`src/rtl/prog_counter_stack_if.sv`:
```
// Command/status bundle for the program counter with return-address stack.
// The controller side (master) issues PC commands; the counter (slave)
// reports the current PC and the stack status.
interface prog_counter_stack_if #(
  parameter int ADDR_W      = 6,
  parameter int STACK_DEPTH = 4
);
  localparam int LVL_W = $clog2(STACK_DEPTH + 1);

  logic              ce;
  logic              clear_PC;
  logic              load_PC;
  logic              call_PC;
  logic              ret_PC;
  logic              enable_PC;
  logic [ADDR_W-1:0] ADR_IN;
  logic [ADDR_W-1:0] ADR_OUT;
  logic [LVL_W-1:0]  stack_level;
  logic              stack_full;
  logic              stack_empty;
  logic              stack_err;

  modport master (
    output ce, clear_PC, load_PC, call_PC, ret_PC, enable_PC, ADR_IN,
    input  ADR_OUT, stack_level, stack_full, stack_empty, stack_err
  );

  modport slave (
    input  ce, clear_PC, load_PC, call_PC, ret_PC, enable_PC, ADR_IN,
    output ADR_OUT, stack_level, stack_full, stack_empty, stack_err
  );
endinterface

```
`src/rtl/prog_counter_stack.sv`:
```
// Program counter with a small LIFO of return addresses.
// One command per enabled edge, fixed priority clear > load > call > ret > inc.
// Overflowing or underflowing the stack is a no-op that raises a sticky error.
module prog_counter_stack #(
  parameter int ADDR_W      = 6,
  parameter int STACK_DEPTH = 4,
  parameter int RESET_ADDR  = 0
) (
  input logic                   clk,
  input logic                   rst,
  prog_counter_stack_if.slave   bus
);
  localparam int LVL_W = $clog2(STACK_DEPTH + 1);
  localparam int PTR_W = (STACK_DEPTH > 1) ? $clog2(STACK_DEPTH) : 1;
  localparam logic [ADDR_W-1:0] RESET_PC = ADDR_W'(RESET_ADDR);
  localparam logic [LVL_W-1:0]  FULL_LVL = LVL_W'(STACK_DEPTH);

  logic [ADDR_W-1:0] pc_reg, pc_next;
  logic [LVL_W-1:0]  level_reg, level_next;
  logic              err_reg, err_next;
  logic              push_en;
  logic [ADDR_W-1:0] pc_inc;
  logic [ADDR_W-1:0] ret_addr;
  logic [PTR_W-1:0]  push_idx;
  logic              is_full, is_empty;

  // Entry storage: small register file, read combinationally so a return
  // completes in a single edge. Entries above the level are never read.
  logic [ADDR_W-1:0] stack_mem [STACK_DEPTH];

  assign pc_inc   = pc_reg + ADDR_W'(1);
  assign is_full  = (level_reg == FULL_LVL);
  assign is_empty = (level_reg == '0);
  assign push_idx = level_reg[PTR_W-1:0];

  // Select the top-of-stack entry (index level-1) as the return target.
  always_comb begin
    ret_addr = '0;
    for (int i = 0; i < STACK_DEPTH; i++) begin
      if (level_reg == LVL_W'(i + 1)) ret_addr = stack_mem[i];
    end
  end

  // Priority command decode producing next PC, level, error and push strobe.
  always_comb begin
    pc_next    = pc_reg;
    level_next = level_reg;
    err_next   = err_reg;
    push_en    = 1'b0;
    if (bus.ce) begin
      if (bus.clear_PC) begin
        pc_next = RESET_PC;
      end else if (bus.load_PC) begin
        pc_next = bus.ADR_IN;
      end else if (bus.call_PC) begin
        if (is_full) begin
          err_next = 1'b1;
        end else begin
          push_en    = 1'b1;
          level_next = level_reg + LVL_W'(1);
          pc_next    = bus.ADR_IN;
        end
      end else if (bus.ret_PC) begin
        if (is_empty) begin
          err_next = 1'b1;
        end else begin
          level_next = level_reg - LVL_W'(1);
          pc_next    = ret_addr;
        end
      end else if (bus.enable_PC) begin
        pc_next = pc_inc;
      end
    end
  end

  // PC, stack level and sticky error registers; reset discards the stack.
  always_ff @(posedge clk) begin
    if (rst) begin
      pc_reg    <= RESET_PC;
      level_reg <= '0;
      err_reg   <= 1'b0;
    end else begin
      pc_reg    <= pc_next;
      level_reg <= level_next;
      err_reg   <= err_next;
    end
  end

  // Push the return address (PC+1, wrapping) into the slot at the current level.
  always_ff @(posedge clk) begin
    if (!rst && push_en) stack_mem[push_idx] <= pc_inc;
  end

  assign bus.ADR_OUT     = pc_reg;
  assign bus.stack_level = level_reg;
  assign bus.stack_full  = is_full;
  assign bus.stack_empty = is_empty;
  assign bus.stack_err   = err_reg;
endmodule
```
`src/flat_wrapper.sv`:
```
// flat-port wrapper written by rule: the top's interface ports become plain ports
module prog_counter_stack_flat 
#(
  parameter int ADDR_W      = 6,
  parameter int STACK_DEPTH = 4,
  parameter int RESET_ADDR  = 0
)
  (clk, rst, bus_ce, bus_clear_PC, bus_load_PC, bus_call_PC, bus_ret_PC, bus_enable_PC, bus_ADR_IN, bus_ADR_OUT, bus_stack_level, bus_stack_full, bus_stack_empty, bus_stack_err);
  prog_counter_stack_if #(.ADDR_W(ADDR_W), .STACK_DEPTH(STACK_DEPTH)) bus_i ();
  input logic clk;
  input logic rst;
  input wire logic [$bits(bus_i.ce)-1:0] bus_ce;
  input wire logic [$bits(bus_i.clear_PC)-1:0] bus_clear_PC;
  input wire logic [$bits(bus_i.load_PC)-1:0] bus_load_PC;
  input wire logic [$bits(bus_i.call_PC)-1:0] bus_call_PC;
  input wire logic [$bits(bus_i.ret_PC)-1:0] bus_ret_PC;
  input wire logic [$bits(bus_i.enable_PC)-1:0] bus_enable_PC;
  input wire logic [$bits(bus_i.ADR_IN)-1:0] bus_ADR_IN;
  output wire logic [$bits(bus_i.ADR_OUT)-1:0] bus_ADR_OUT;
  output wire logic [$bits(bus_i.stack_level)-1:0] bus_stack_level;
  output wire logic [$bits(bus_i.stack_full)-1:0] bus_stack_full;
  output wire logic [$bits(bus_i.stack_empty)-1:0] bus_stack_empty;
  output wire logic [$bits(bus_i.stack_err)-1:0] bus_stack_err;
  assign bus_i.ce = bus_ce;
  assign bus_i.clear_PC = bus_clear_PC;
  assign bus_i.load_PC = bus_load_PC;
  assign bus_i.call_PC = bus_call_PC;
  assign bus_i.ret_PC = bus_ret_PC;
  assign bus_i.enable_PC = bus_enable_PC;
  assign bus_i.ADR_IN = bus_ADR_IN;
  assign bus_ADR_OUT = bus_i.ADR_OUT;
  assign bus_stack_level = bus_i.stack_level;
  assign bus_stack_full = bus_i.stack_full;
  assign bus_stack_empty = bus_i.stack_empty;
  assign bus_stack_err = bus_i.stack_err;
  prog_counter_stack #(.ADDR_W(ADDR_W), .STACK_DEPTH(STACK_DEPTH), .RESET_ADDR(RESET_ADDR)) u_core (.clk(clk), .rst(rst), .bus(bus_i));
endmodule
```
`config.mk`:
```
export PLATFORM = asap7
export DESIGN_NAME = prog_counter_stack_flat
export DESIGN_NICKNAME = d
export VERILOG_FILES = /design/src/rtl/prog_counter_stack_if.sv /design/src/rtl/prog_counter_stack.sv /design/src/flat_wrapper.sv
export SDC_FILE = /design/constraint.sdc
export NUM_CORES = 1
export LEC_CHECK = 0
export BUFFER_PORTS_ARGS = -buffer_cell BUFx4_ASAP7_75t_R
export CAP_MARGIN = 30
export CORE_ASPECT_RATIO = 1.2
export CORE_MARGIN = 1
export CORE_UTILIZATION = 40
export CORNER = TC
export CTS_BUF_LIST = BUFx16f_ASAP7_75t_R
export DETAILED_ROUTE_END_ITERATION = 8
export GPL_TIMING_DRIVEN = 0
export PLACE_DENSITY = 0.58
export SYNTH_ARGS = -nofsm -noshare
export SYNTH_HDL_FRONTEND = slang
export SYNTH_SLANG_ARGS = --single-unit
```
`constraint.sdc`:
```
# times in ps, capacitances in fF
create_clock -name clk -period 260 [get_ports clk]
set_input_delay 26 -clock clk [delete_from_list [all_inputs] [get_ports clk]]
set_output_delay 26 -clock clk [all_outputs]
set_load 1 [all_outputs]
```
==> results.txt, run 1 <==
- The most used flip-flop cell after synthesis is DFFHQNx1_ASAP7_75t_R.
- Category of the worst setup path capture point: flip-flop
- DRC violations left: 0
- The analysis attributes to net switching a power of 104 uW.
- Share of cells above drive strength 1: 41.0%
* Count of max-cap constraint violations: 0
- Combined global-route utilization of all metal layers: 7.24%
- Starting DRC count in detailed routing: 45
* Cell type with the highest aggregate area in the netlist: DFFHQNx1_ASAP7_75t_R
- The die is 9.58 um wide.
* Register area share after synthesis: 35.9%
- CTS tree: built
- The max-slew violation count was 0.
- XOR/XNOR Fraction of Synth Area: 3.49%
- Worst reg2reg path depth: 8
* Clock Latency Late Sink: 40 ps
- Static timing analysis puts the maximum clock frequency at 3920 MHz.
- Compound-gate portion of the synthesized area: 26.7%
- Share of the core filled with cells in the final layout: 50.9%
- Slowest cell on the critical path: DFFHQNx1_ASAP7_75t_R
- Share of total power in sequential cells: 41.2%
* Fin. Hold Viols: 0
* Required @ worst endpoint: 286 ps
- For this run, the detailed router's first-pass iteration total came to 3.
* Worst min-delay path class: input pin to flip-flop
* Final Skew: 2.14 ps
- For the worst setup path, the data arrival time is 282 ps.
- Clock-pin slew of the registers on the worst-case setup and hold paths: 9 ps
- In this run the critical register-to-register path is captured at u_core.bus.ADR_OUT[4].
- Shortest period the worst path allows: 255 ps
- Summing the areas of all and, or, nand and nor instances in the mapped netlist gives 25.0% of the synthesized area.
- For this block, the routed nets add up to 593 um of wire.
* Start of the worst register-to-register path: u_core.bus.stack_level[2]
- At the end of routability-driven placement, the weighted congestion stood at 0.505.
* Synth cell types: 33
- Clock tree synthesis found a total of 34 sinks.
- Syn nets: 229
- Biggest fanout along the worst timing path: 10
- Sink of the worst hold path: u_core.bus.ADR_OUT[5]
- Using the TritonRoute via totals, the vias-per-cell ratio works out to 6.33.
- Summing the areas of all fa, ha and maj instances in the mapped netlist gives 0% of the synthesized area.
- Of the post-synthesis cell area, the dominant cell type holds 35.9%.
- Routed wire per std cell: 1.88 um
* Outcome: completed
- Clock tree synthesis inserted a total of 5 buffers.
* Post-route antenna net violation count: 0
* I/O Buffers: 24
- Hold Path Cell Cnt: 2
- The cell count after synthesis came out at 215.
* Clock tree buffer depth: 2
* Worst-case vdd ir drop: 0.00530 V
* Final count of negative-setup-slack endpoints: 0
- For the pin with the worst max-slew slack, the measured transition is 67.0 ps.
* Crit-path cells: BUFx6f, INVx5, BUFx12f, OR4x1, OA211x2, AOI211x1, AO21x1, AO32x1
- Kind of critical path: flip-flop to flip-flop
- Leak Pwr: 34.6 nW
- The number of global-route vias before repair is 1,937.
- The mapped netlist covers 27.6 um2.
- After synthesis the netlist holds a flip-flop and latch count of 34.
* Fill count: 351
* Worst path buffer plus inverter count: 3
- Placed Instance Area: 32.0 um2
- Main combinational cell family by area after synthesis: compound AO/OA/AOI/OAI gates
- The initialized floorplan defines 33 standard-cell rows.
- Die Outline Area: 106 um2
* First-pass GRT wire length: 933 um
- Gate power share: 16.3%
* Post-DP HPWL: 447 um
- Share of flip-flops with an asynchronous set or reset: 0%
- In this run the clock root is driven by a BUFx16f_ASAP7_75t_R.
* Fraction of power consumed by the clock network: 42.6%
* Switching Share: 22.6%
- Leading cell types by count after synthesis: DFFHQNx1_ASAP7_75t_R (34), NAND2x1_ASAP7_75t_R (23), OA21x2_ASAP7_75t_R (23)
- STA classifies the critical path startpoint as a flip-flop.
- Final design instance area without fill: 34.1 um2
* Power density over cell area: 13,500 nW/um2
* Global-route congestion overflow total: 0
- Across all register-to-register paths, the minimum setup slack is 5 ps.
- After layout, the worst path uses 98.1% of the clock period.
- Top-Level Pins: 26
- Initial core utilization: 41.2%
- Main area contributors after synthesis: DFFHQNx1_ASAP7_75t_R (36%), OA21x2_ASAP7_75t_R (8.5%), NAND2x1_ASAP7_75t_R (7.3%)
- Post-synthesis area per instance: 0.128 um2
- The die is 11.1 um tall.
* Number of warning messages in the yosys log: 1
* CP top delay family: compound AO/OA/AOI/OAI gates
* Worst slew slack as a fraction of its limit: 79.1%
- Entering global routing, the biggest net connects 11 pins.
- Launch point of the worst hold path: rst
* Internal Power: 357 uW
* RSZ-0062 raised after global routing: yes
- Most used standard cell by instance count after synthesis: DFFHQNx1_ASAP7_75t_R
- # H-tree levels: 2
- Floorplan core area: 66.9 um2
* Number of nets in the finished design: 263
* Overall Power: 461 uW
* Number of vias after detailed routing: 1,994
* Relative area change from synthesis to final layout: 23.5%
* Max incr delay on CP: 52 ps
- The number of antenna diodes in the final layout is 0.
[repair_timing]
action                                  CTS  global route
pin swaps                                 0             4
endpoints found under the setup margin    3             6
hold buffers                              0             0
resized for setup                         2             3
setup buffers                             0             3
[worst register-to-register path, delay by kind of cell (launching register included)]
kind	cells	stage delay [ps]
compound gates	4	97
buf+inv	3	54
flops	1	52
simple gates	1	39
[final cells by class]
cell class	count	area, um2	share of cell area [%]
multi-input cells	151	15.3	44.9
flip-flops and latches	34	9.91	29.1
repair buffers	27	2.71	7.96
well taps	66	1.92	5.65
plain buffers	15	1.71	5.01
clock buffers	5	1.60	4.71
inverters	15	0.816	2.40
clock inverters	2	0.0875	0.257
[per-stage QoR]
| step | hold slack, ps | TNS [ps] | worst slack (ps) | instances |
|---|---|---|---|---|
| floorplan | 24.1 | 0 | 10.6 | 215 |
| global placement | 48.5 | -25.0 | -5.63 | 305 |
| detailed placement | 48.8 | -20.9 | -5.01 | 305 |
| CTS | 6.31 | 0 | 0.00974 | 312 |
| global route | 6.87 | -4.49 | -2.35 | 315 |
| finish | 6.64 | 0 | 4.91 | 315 |
[power by group through the flow]
stage / logic [mW] / registers [mW] / clock network, mW
after global placement: 0.0737 / 0.193 / 0
final: 0.0751 / 0.190 / 0.196
after floorplan: 0.0578 / 0.192 / 0
after CTS: 0.0744 / 0.190 / 0.199
after global routing: 0.0788 / 0.191 / 0.203
after detailed placement: 0.0737 / 0.193 / 0
[worst max-delay path by stage]
stage	from	to	slack, ps	depth (start not counted)
after floorplan	u_core.bus.stack_level[2]	u_core.bus.ADR_OUT[1]	11	8
after global placement	u_core.bus.stack_level[2]	u_core.bus.ADR_OUT[2]	-6	8
after detailed placement	u_core.bus.stack_level[2]	u_core.bus.ADR_OUT[2]	-5	8
after CTS	u_core.bus.stack_level[2]	u_core.bus.ADR_OUT[3]	0.01	8
after global routing	u_core.bus.stack_level[2]	u_core.bus.ADR_OUT[4]	-2	8
final	u_core.bus.stack_level[2]	u_core.bus.ADR_OUT[4]	5	8
[registers in the layout, indices dropped and copies added (netlist names)]
| name | count |
|---|---|
| u_core.stack_mem | 24 |
| u_core.bus.ADR_OUT | 6 |
| u_core.bus.stack_level | 3 |
| u_core.bus.stack_err | 1 |
[cells in the final DEF (no fill, tap or decap)]
cell type and count:
AND3x2_ASAP7_75t_R 1, OA21x2_ASAP7_75t_R 23, OR4x1_ASAP7_75t_R 7, XNOR2x2_ASAP7_75t_R 4, INVx1_ASAP7_75t_R 13, OAI21x1_ASAP7_75t_R 4, BUFx6f_ASAP7_75t_R 5, AND4x1_ASAP7_75t_R 1
AO32x1_ASAP7_75t_R 2, AO22x1_ASAP7_75t_R 1, BUFx4_ASAP7_75t_R 24, BUFx2_ASAP7_75t_R 5, OAI22x1_ASAP7_75t_R 2, AO33x2_ASAP7_75t_R 2, NAND2x1_ASAP7_75t_R 23, BUFx16f_ASAP7_75t_R 5
INVx6_ASAP7_75t_R 1, AOI221x1_ASAP7_75t_R 1, OA211x2_ASAP7_75t_R 8, AND3x1_ASAP7_75t_R 9, AND2x2_ASAP7_75t_R 5, OR5x1_ASAP7_75t_R 1, OR2x2_ASAP7_75t_R 4, AOI211x1_ASAP7_75t_R 2
INVx5_ASAP7_75t_R 1, AO21x1_ASAP7_75t_R 20, DFFHQNx1_ASAP7_75t_R 34, NOR2x1_ASAP7_75t_R 14, BUFx12f_ASAP7_75t_R 1, INVx2_ASAP7_75t_R 2, OR3x1_ASAP7_75t_R 11, BUFx3_ASAP7_75t_R 7
XOR2x2_ASAP7_75t_R 2, NOR2x2_ASAP7_75t_R 1, OA22x2_ASAP7_75t_R 1, AOI21x1_ASAP7_75t_R 2
[layer usage]
layer | GRT usage, % | share of wire, % | routed length [um] | vias to the layer above
M1 | - | - | - | 815
M2 | 16.1 | 41 | 243 | 1084
M3 | 14.9 | 51 | 301 | 72
M4 | 2.02 | 5.1 | 30 | 23
M5 | 2.07 | 2.9 | 17 | 0
M6 | 0 | 0 | 0 | 0
M7 | 0 | 0 | 0 | -
[cells by family (layout without fill, tap and decap cells)]
logic type / Yosys count / count (layout)
AOI/OAI and AO/OA: 68 / 68
DFF: 34 / 34
buffers and inverters: 30 / 64
xor gates and xnor gates: 6 / 6
and+or+nand+nor: 77 / 77
(Power assumes the default switching activity.)
==> run 2: changes to the inputs <==
--- a/config.mk
+++ b/config.mk
@@ -14,7 +14,7 @@
 export CTS_BUF_LIST = BUFx16f_ASAP7_75t_R
 export DETAILED_ROUTE_END_ITERATION = 8
 export GPL_TIMING_DRIVEN = 0
-export PLACE_DENSITY = 0.58
 export SYNTH_ARGS = -nofsm -noshare
 export SYNTH_HDL_FRONTEND = slang
 export SYNTH_SLANG_ARGS = --single-unit
+export TNS_END_PERCENT = 20
==> run 2 against run 1 <==
Total power up 1.2%. Sequential power about the same. Highest routed layer unchanged. Clock power up 3%. Register-to-register slack better by 2 ps. Die area unchanged. Worst hold slack worse by 0.80 ps. Routed wire length down 1.0%.
==> results.txt, run 2 (synthesized netlist as in run 1, its figures left out) <==
* RR Endpoint: u_core.bus.ADR_OUT[3]
* Share of cells above drive strength 1: 42.5% (+1.6 points)
- The measured slew at the worst slew-check pin came to 71.9 ps (+4.96 ps).
- GPL Wtd Cong: 0.513 (+1.6%)
- The largest net degree at the start of global routing is 11 (unchanged).
- The worst path buffer plus inverter count is 3 (unchanged).
* Kind of critical path: flip-flop to flip-flop
* Master cell of the clock root buffer: BUFx16f_ASAP7_75t_R
* Shortest period the worst path allows: 253 ps (-2.09 ps)
* Biggest fanout along the worst timing path: 10 (unchanged)
* Antenna cells: 0 (unchanged)
- The count of pins on the block boundary is 26 (unchanged).
- The vertical die dimension came to 11.1 um (unchanged).
- The routed via count divided by cell count came to 6.40 (+1.1%).
* Initial core utilization: 41.2% (unchanged)
- The critical path's largest stage delay was 52 ps (about the same).
- Post-route antenna net violation count: 0 (unchanged)
- Worst min-delay path class: input pin to flip-flop
* Slowest cell on the critical path: DFFHQNx1_ASAP7_75t_R
* DRC violations left: 0 (unchanged)
- Starting DRC count in detailed routing: 39 (-13%)
- Horizontal die dimension: 9.58 um (unchanged)
- TritonCTS Sinks: 34 (unchanged)
- The row count is 33 (unchanged).
* Number of vias after detailed routing: 2,048 (+2.7%)
- The count of final hold-check violations is 0 (unchanged).
- The final wirelength came to 587 um (-1.0%).
- The number of global-route vias before repair came to 1,959 (+1.1%).
- The setup clock skew after layout came to 2.30 ps (+0.156 ps).
- The timing-limited maximum frequency was 3950 MHz (+0.83%).
* Number of nets in the finished design: 267 (+1.5%)
- CP top delay family: compound AO/OA/AOI/OAI gates
* Power density over cell area: 13,500 nW/um2 (about the same)
- Number of buffers added to fix hold violations after cts: 0 (unchanged)
- The final-report setup violation count came to 0 (unchanged).
- Category of the worst setup path capture point: flip-flop
- Clock-pin slew of the registers on the worst-case setup and hold paths: 10 ps (about the same)
- The source-to-sink clock delay at the later pin of the worst-skew pair is 40 ps (about the same).
- DRT Pass-1 Iters: 4 (+1)
- The first-pass GRT wire length was 948 um (+1.6%).
* Worst-case vdd ir drop: 0.00382 V (-28%)
* Outcome: completed
- Sink of the worst hold path: u_core.bus.ADR_OUT[5]
- Compared with the post-synthesis result, the final layout area differs by 25.0%.
* Die Outline Area: 106 um2 (unchanged)
- Floorplan core area: 66.9 um2 (unchanged)
* Post-DP HPWL: 440 um (-1.6%)
- Worst slew slack as a fraction of its limit: 77.5% (-1.6 points)
- The worst setup path is launched from a flip-flop.
* Top library cells by usage in the layout, fill and taps aside: DFFHQNx1_ASAP7_75t_R (34), BUFx4_ASAP7_75t_R (24), NAND2x1_ASAP7_75t_R (23), OA21x2_ASAP7_75t_R (23), AO21x1_ASAP7_75t_R (20)
- Total negative setup slack: 0 ps (unchanged)
* Number of flip-flops in the largest register: 24 (unchanged)
* Hold Path Cell Cnt: 2 (unchanged)
* Placed Instance Area: 32.0 um2 (unchanged)
- The share of the cycle needed by the critical path after routing came to 97.3% (-0.80 points).
* Largest register by flop count: u_core.stack_mem
* CTS tree: built
* Launch point of the worst hold path: rst
* Worst reg2reg path depth: 8 (unchanged)
- The total global routing overflow is 0 (unchanged).
- Final design instance area without fill: 34.5 um2 (+1.2%)
- Routed wire per std cell: 1.83 um (-2.6%)
- The CTS buffer count is 5 (unchanged).
* Most frequent standard cell in the layout excluding fill and tap cells: DFFHQNx1_ASAP7_75t_R
- The static leakage power is 35.5 nW (+2.6%).
- Reg-to-reg setup timing slack: 7 ps (+2 ps)
- Final Max Tran Viols: 0 (unchanged)
- Setup repair after global routing could not meet its margin everywhere.
- Crit-path cells: BUFx6f, INVx5, BUFx12f, OR4x1, OA211x2, AO21x1, AOI211x1, OR2x2
- Required @ worst endpoint: 288 ps (+2 ps)
- The signal arrival time at the worst endpoint was 281 ps (about the same).
* Count of max-cap constraint violations: 0 (unchanged)
- The maximum level of the CTS H-tree came to 2 (unchanged).
- I/O Buffers: 24 (unchanged)
* Start of the worst register-to-register path: u_core.bus.stack_level[2]
- The total track usage was 7.20% (-0.038 points).
* Clock tree buffer depth: 2 (unchanged)
## run 2: changes by cell type in the layout (fill, tap and decap cells not counted)
cell,before,now
BUFx3_ASAP7_75t_R,7,11
INVx1_ASAP7_75t_R,13,12
INVx2_ASAP7_75t_R,2,4
## run 2: layout make-up
class	count	area, um2
clock buffers	5	1.60
flip-flops and latches	34	9.91
repair buffers	31	3.06
well taps	66	1.92
clock inverters	3	0.160
multi-input cells	151	15.3
plain buffers	15	1.71
fillers	357	32.4
inverters	15	0.816
## run 2: how the worst max path moves through the flow
stage | startpoint | to | slack [ps] | cells past startpoint
2_1_floorplan | u_core.bus.stack_level[2] | u_core.bus.ADR_OUT[1] | 11 | 8
3_3_place_gp | u_core.bus.stack_level[2] | u_core.bus.ADR_OUT[1] | -6 | 8
3_5_place_dp | u_core.bus.stack_level[2] | u_core.bus.ADR_OUT[2] | -5 | 8
4_1_cts | u_core.bus.stack_level[1] | u_core.bus.ADR_OUT[3] | 2 | 7
5_1_grt | u_core.bus.stack_level[2] | u_core.bus.ADR_OUT[3] | -1 | 8
6_report | u_core.bus.stack_level[2] | u_core.bus.ADR_OUT[3] | 7 | 8
## run 2: report_power, final
part | internal, mW | leakage (nW) | switching [mW] | total, mW
clock network | 0.135 | 2.69 | 0.0670 | 0.202
registers | 0.180 | 7.45 | 0.0101 | 0.190
logic | 0.0439 | 25.3 | 0.0313 | 0.0752
## run 2: through the flow
stage / util (%) / hold WS (ps) / power [mW] / std cells / setup slack [ps]
detailed placement: 47.8 / 48.6 / 0.267 / 305 / -4.84
global route: 51.6 / 5.82 / 0.480 / 320 / -1.17
floorplan: - / 24.1 / 0.250 / 215 / 10.6
CTS: 50.5 / 5.80 / 0.469 / 313 / 1.73
finish: 51.6 / 5.84 / 0.467 / 320 / 7.00
global placement: 47.8 / 48.6 / 0.267 / 305 / -6.46
## run 2: layer usage
metal | vias up | wire (um) | part of all wire (%) | track usage, %
M5 | 0 | 15 | 2.6 | 1.83
M7 | - | 0 | 0 | 0
M6 | 0 | 0 | 0 | 0
M3 | 91 | 292 | 50 | 14.2
M4 | 24 | 40 | 6.8 | 2.29
M2 | 1109 | 238 | 41 | 16.8
M1 | 824 | - | - | -
## run 2: timing repair
item / in CTS / in global routing
setup buffers: 0 / 7
resized for setup: 1 / 4
endpoints found under the setup margin: 2 / 8
pin swaps: 0 / 5
## run 2: worst register-to-register path, stage by stage (launching register included)
cell and delay (ps):
DFFHQNx1_ASAP7_75t_R 52, BUFx6f_ASAP7_75t_R 23, INVx5_ASAP7_75t_R 10, BUFx12f_ASAP7_75t_R 19
OR4x1_ASAP7_75t_R 37, OA211x2_ASAP7_75t_R 35, AO21x1_ASAP7_75t_R 26, AOI211x1_ASAP7_75t_R 16
OR2x2_ASAP7_75t_R 23
==> run 3: changes to the inputs <==
--- a/config.mk
+++ b/config.mk
@@ -5,7 +5,6 @@
 export SDC_FILE = /design/constraint.sdc
 export NUM_CORES = 1
 export LEC_CHECK = 0
-export BUFFER_PORTS_ARGS = -buffer_cell BUFx4_ASAP7_75t_R
 export CAP_MARGIN = 30
 export CORE_ASPECT_RATIO = 1.2
 export CORE_MARGIN = 1
@@ -13,6 +12,7 @@
 export CORNER = TC
 export CTS_BUF_LIST = BUFx16f_ASAP7_75t_R
 export DETAILED_ROUTE_END_ITERATION = 8
+export DONT_BUFFER_PORTS = 1
 export GPL_TIMING_DRIVEN = 0
 export SYNTH_ARGS = -nofsm -noshare
 export SYNTH_HDL_FRONTEND = slang
==> run 3 against run 2 <==
Utilization down 3.5 points. Highest routed layer unchanged. Critical endpoint is now u_core.bus.ADR_OUT[5]. Worst setup slack got worse by 2.1 ps. Critical path depth is 1 lower.
==> results.txt, run 3 (synthesized netlist as in run 1, its figures left out) <==
* Top library cells by usage in the layout, fill and taps aside: DFFHQNx1_ASAP7_75t_R (34), OA21x2_ASAP7_75t_R (23), NAND2x1_ASAP7_75t_R (22)
- The total of buffers placed on input and output ports came to 0 (-100%).
* Number of global-route vias before repair: 1,777 (-9.3%)
- The signal arrival time at the worst endpoint came to 280 ps (about the same).
* Final Skew: 2.20 ps (-0.0976 ps)
* Post-route antenna net violation count: 0 (unchanged)
* Worst slew slack as a fraction of its limit: 79.5% (+2.0 points)
* DRC violations left: 0 (unchanged)
- The total negative slack was 0 ps (unchanged).
* Max incr delay on CP: 53 ps (about the same)
- Maximum number of pins on one net before global-route repair: 11 (unchanged)
* Slew at the pin closest to its max-slew limit: 65.6 ps (-6.32 ps)
* Crit-path cells: BUFx6f, INVx6, OR3x1, OA211x2, OA21x2, OR4x1, AOI221x1
* Die Span Y: 11.1 um (unchanged)
- Starting DRC count in detailed routing: 25 (-36%)
- The max-slew violation count was 0 (unchanged).
* # H-tree levels: 2 (unchanged)
- The static leakage power is 31.4 nW (-11%).
- Slowest cell on the critical path: DFFHQNx1_ASAP7_75t_R
* CTS tree: built
* Combined global-route utilization of all metal layers: 7.07% (-0.13 points)
- The final-report setup violation count came to 0 (unchanged).
- Worst-case vdd ir drop: 0.00365 V (-4.6%)
* M3 layer wire length in the routed design: 285 um (-2.4%)
- The CTS buffer count was 5 (unchanged).
- Outcome: completed
* Number of nets in the finished design: 243 (-9.0%)
- Number of vias after detailed routing: 1,941 (-5.2%)
- Count of max-cap constraint violations: 0 (unchanged)
- The critical path is of the flip-flop to flip-flop type.
- The total half-perimeter wirelength after legalization and detailed placement is 430 um (-2.2%).
- The timing-limited maximum frequency came to 3920 MHz (-0.81%).
- The row count is 33 (unchanged).
- The total global routing overflow is 0 (unchanged).
* Worst min-delay path class: input pin to flip-flop
- The pre-CTS setup slack came to -4.36 ps (+0.485 ps).
* Biggest fanout along the worst timing path: 9 (-1)
- The total routed wire length on the M2 layer is 227 um (-4.6%).
- The CTS clock-pin slew for the worst setup and hold paths was 9 ps (about the same).
- The core area came to 66.9 um2 (unchanged).
- Period utilization: 98.1% (+0.79 points)
- The library cell used most frequently in the layout, excluding fill and tap cells, is DFFHQNx1_ASAP7_75t_R.
* WL final: 585 um (-0.34%)
- The maximum count of clock buffers along a single path is 2 (unchanged).
- Clock Latency Late Sink: 40 ps (about the same)
- Power density over cell area: 14,200 nW/um2 (+4.9%)
- Die Outline Area: 106 um2 (unchanged)
- The worst endpoint required time was 285 ps (-3 ps).
* First-pass GRT wire length: 923 um (-2.6%)
- GPL Wtd Cong: 0.557 (+8.6%)
* Placed Instance Area: 29.5 um2 (-7.7%)
- Ranked by flip-flop count, first place goes to u_core.stack_mem.
- Share of cells above drive strength 1: 37.0% (-5.6 points)
* Shortest period the worst path allows: 255 ps (+2.07 ps)
- The effective utilization at floorplan was 41.2% (unchanged).
* DR vias/cell: 6.56 (+2.5%)
- Routed wl M4: 46 um (+15%)
- Routed wire per std cell: 1.98 um (+7.7%)
* Share of the core filled with cells in the final layout: 48.0% (-3.5 points)
- The worst setup path is captured at a flip-flop.
* Number of flip-flops in the largest register: 24 (unchanged)
- Final setup slack of the worst path: 4.93 ps (-2.07 ps)
* Antenna cells: 0 (unchanged)
- Master cell of the clock root buffer: BUFx16f_ASAP7_75t_R
- CP Launch Type: flip-flop
- Relative area change from synthesis to final layout: 16.5%
* TritonCTS Sinks: 34 (unchanged)
* DRT Pass-1 Iters: 3 (-1)
- Horizontal die dimension: 9.58 um (unchanged)
* Fin. Hold Viols: 0 (unchanged)
- The cell area after layout was 32.1 um2 (-6.8%).
- The count of pins on the block boundary was 26 (unchanged).
- RSZ-0062 raised after global routing: yes
-- run 3: worst paths after layout --
kind                                  start                     end  slack, ps  depth (start not counted)
setup / recovery  u_core.bus.stack_level[1]   u_core.bus.ADR_OUT[5]          5                          7
hold / removal                 bus_clear_PC   u_core.bus.ADR_OUT[5]          6                          2
setup reg to reg  u_core.bus.stack_level[1]   u_core.bus.ADR_OUT[5]          5                          7
hold reg to reg      u_core.stack_mem[3][4]  u_core.stack_mem[3][4]         65                          2
-- run 3: cell type report --
type	count	area [um2]
fill	347	34.7
multi-input combinational	151	15.5
sequential	34	9.91
tap	66	1.92
buffer	15	1.68
clock buffer	5	1.60
inverter	15	0.816
timing repair buffer	7	0.583
clock inverter	3	0.160
-- run 3: repair_timing --
| action | CTS | global route |
|---|---|---|
| hold endpoints to repair | 1 | 0 |
| hold buffers | 2 | 0 |
| pin swaps | 1 | 2 |
| setup buffers | 1 | 4 |
| gates resized for setup | 1 | 5 |
| setup endpoints to repair | 2 | 13 |
-- run 3: worst max-delay path, delay by kind of cell (launching register included) --
family | cells | cell delay, ps
flops | 1 | 53
simple gates | 2 | 77
buf+inv | 2 | 38
compound gates | 3 | 69
-- run 3: power by group --
group          leakage, nW  internal (mW)  switching, mW
registers             7.45          0.180         0.0102
logic                 21.3         0.0368         0.0291
clock network         2.69          0.135         0.0659
total                 31.4          0.352          0.105
-- run 3: routing by layer --
layer / up-vias / part of all wire [%] / track usage (%)
M1: 776 / - / -
M2: 1051 / 39 / 15.8
M3: 88 / 49 / 13.9
M4: 26 / 7.9 / 2.73
M5: 0 / 4.3 / 2.11
M6: 0 / 0 / 0
M7: - / 0 / 0
-- run 3: through the flow --
| stage | std cells | power [mW] | hold WS, ps |
|---|---|---|---|
| 3_3_place_gp | 281 | 0.256 | 24.5 |
| 3_5_place_dp | 281 | 0.257 | 24.8 |
| 5_1_grt | 296 | 0.470 | 6.47 |
| 6_report | 296 | 0.457 | 6.00 |
| 4_1_cts | 292 | 0.458 | 4.56 |
| 2_1_floorplan | 215 | 0.250 | 24.1 |
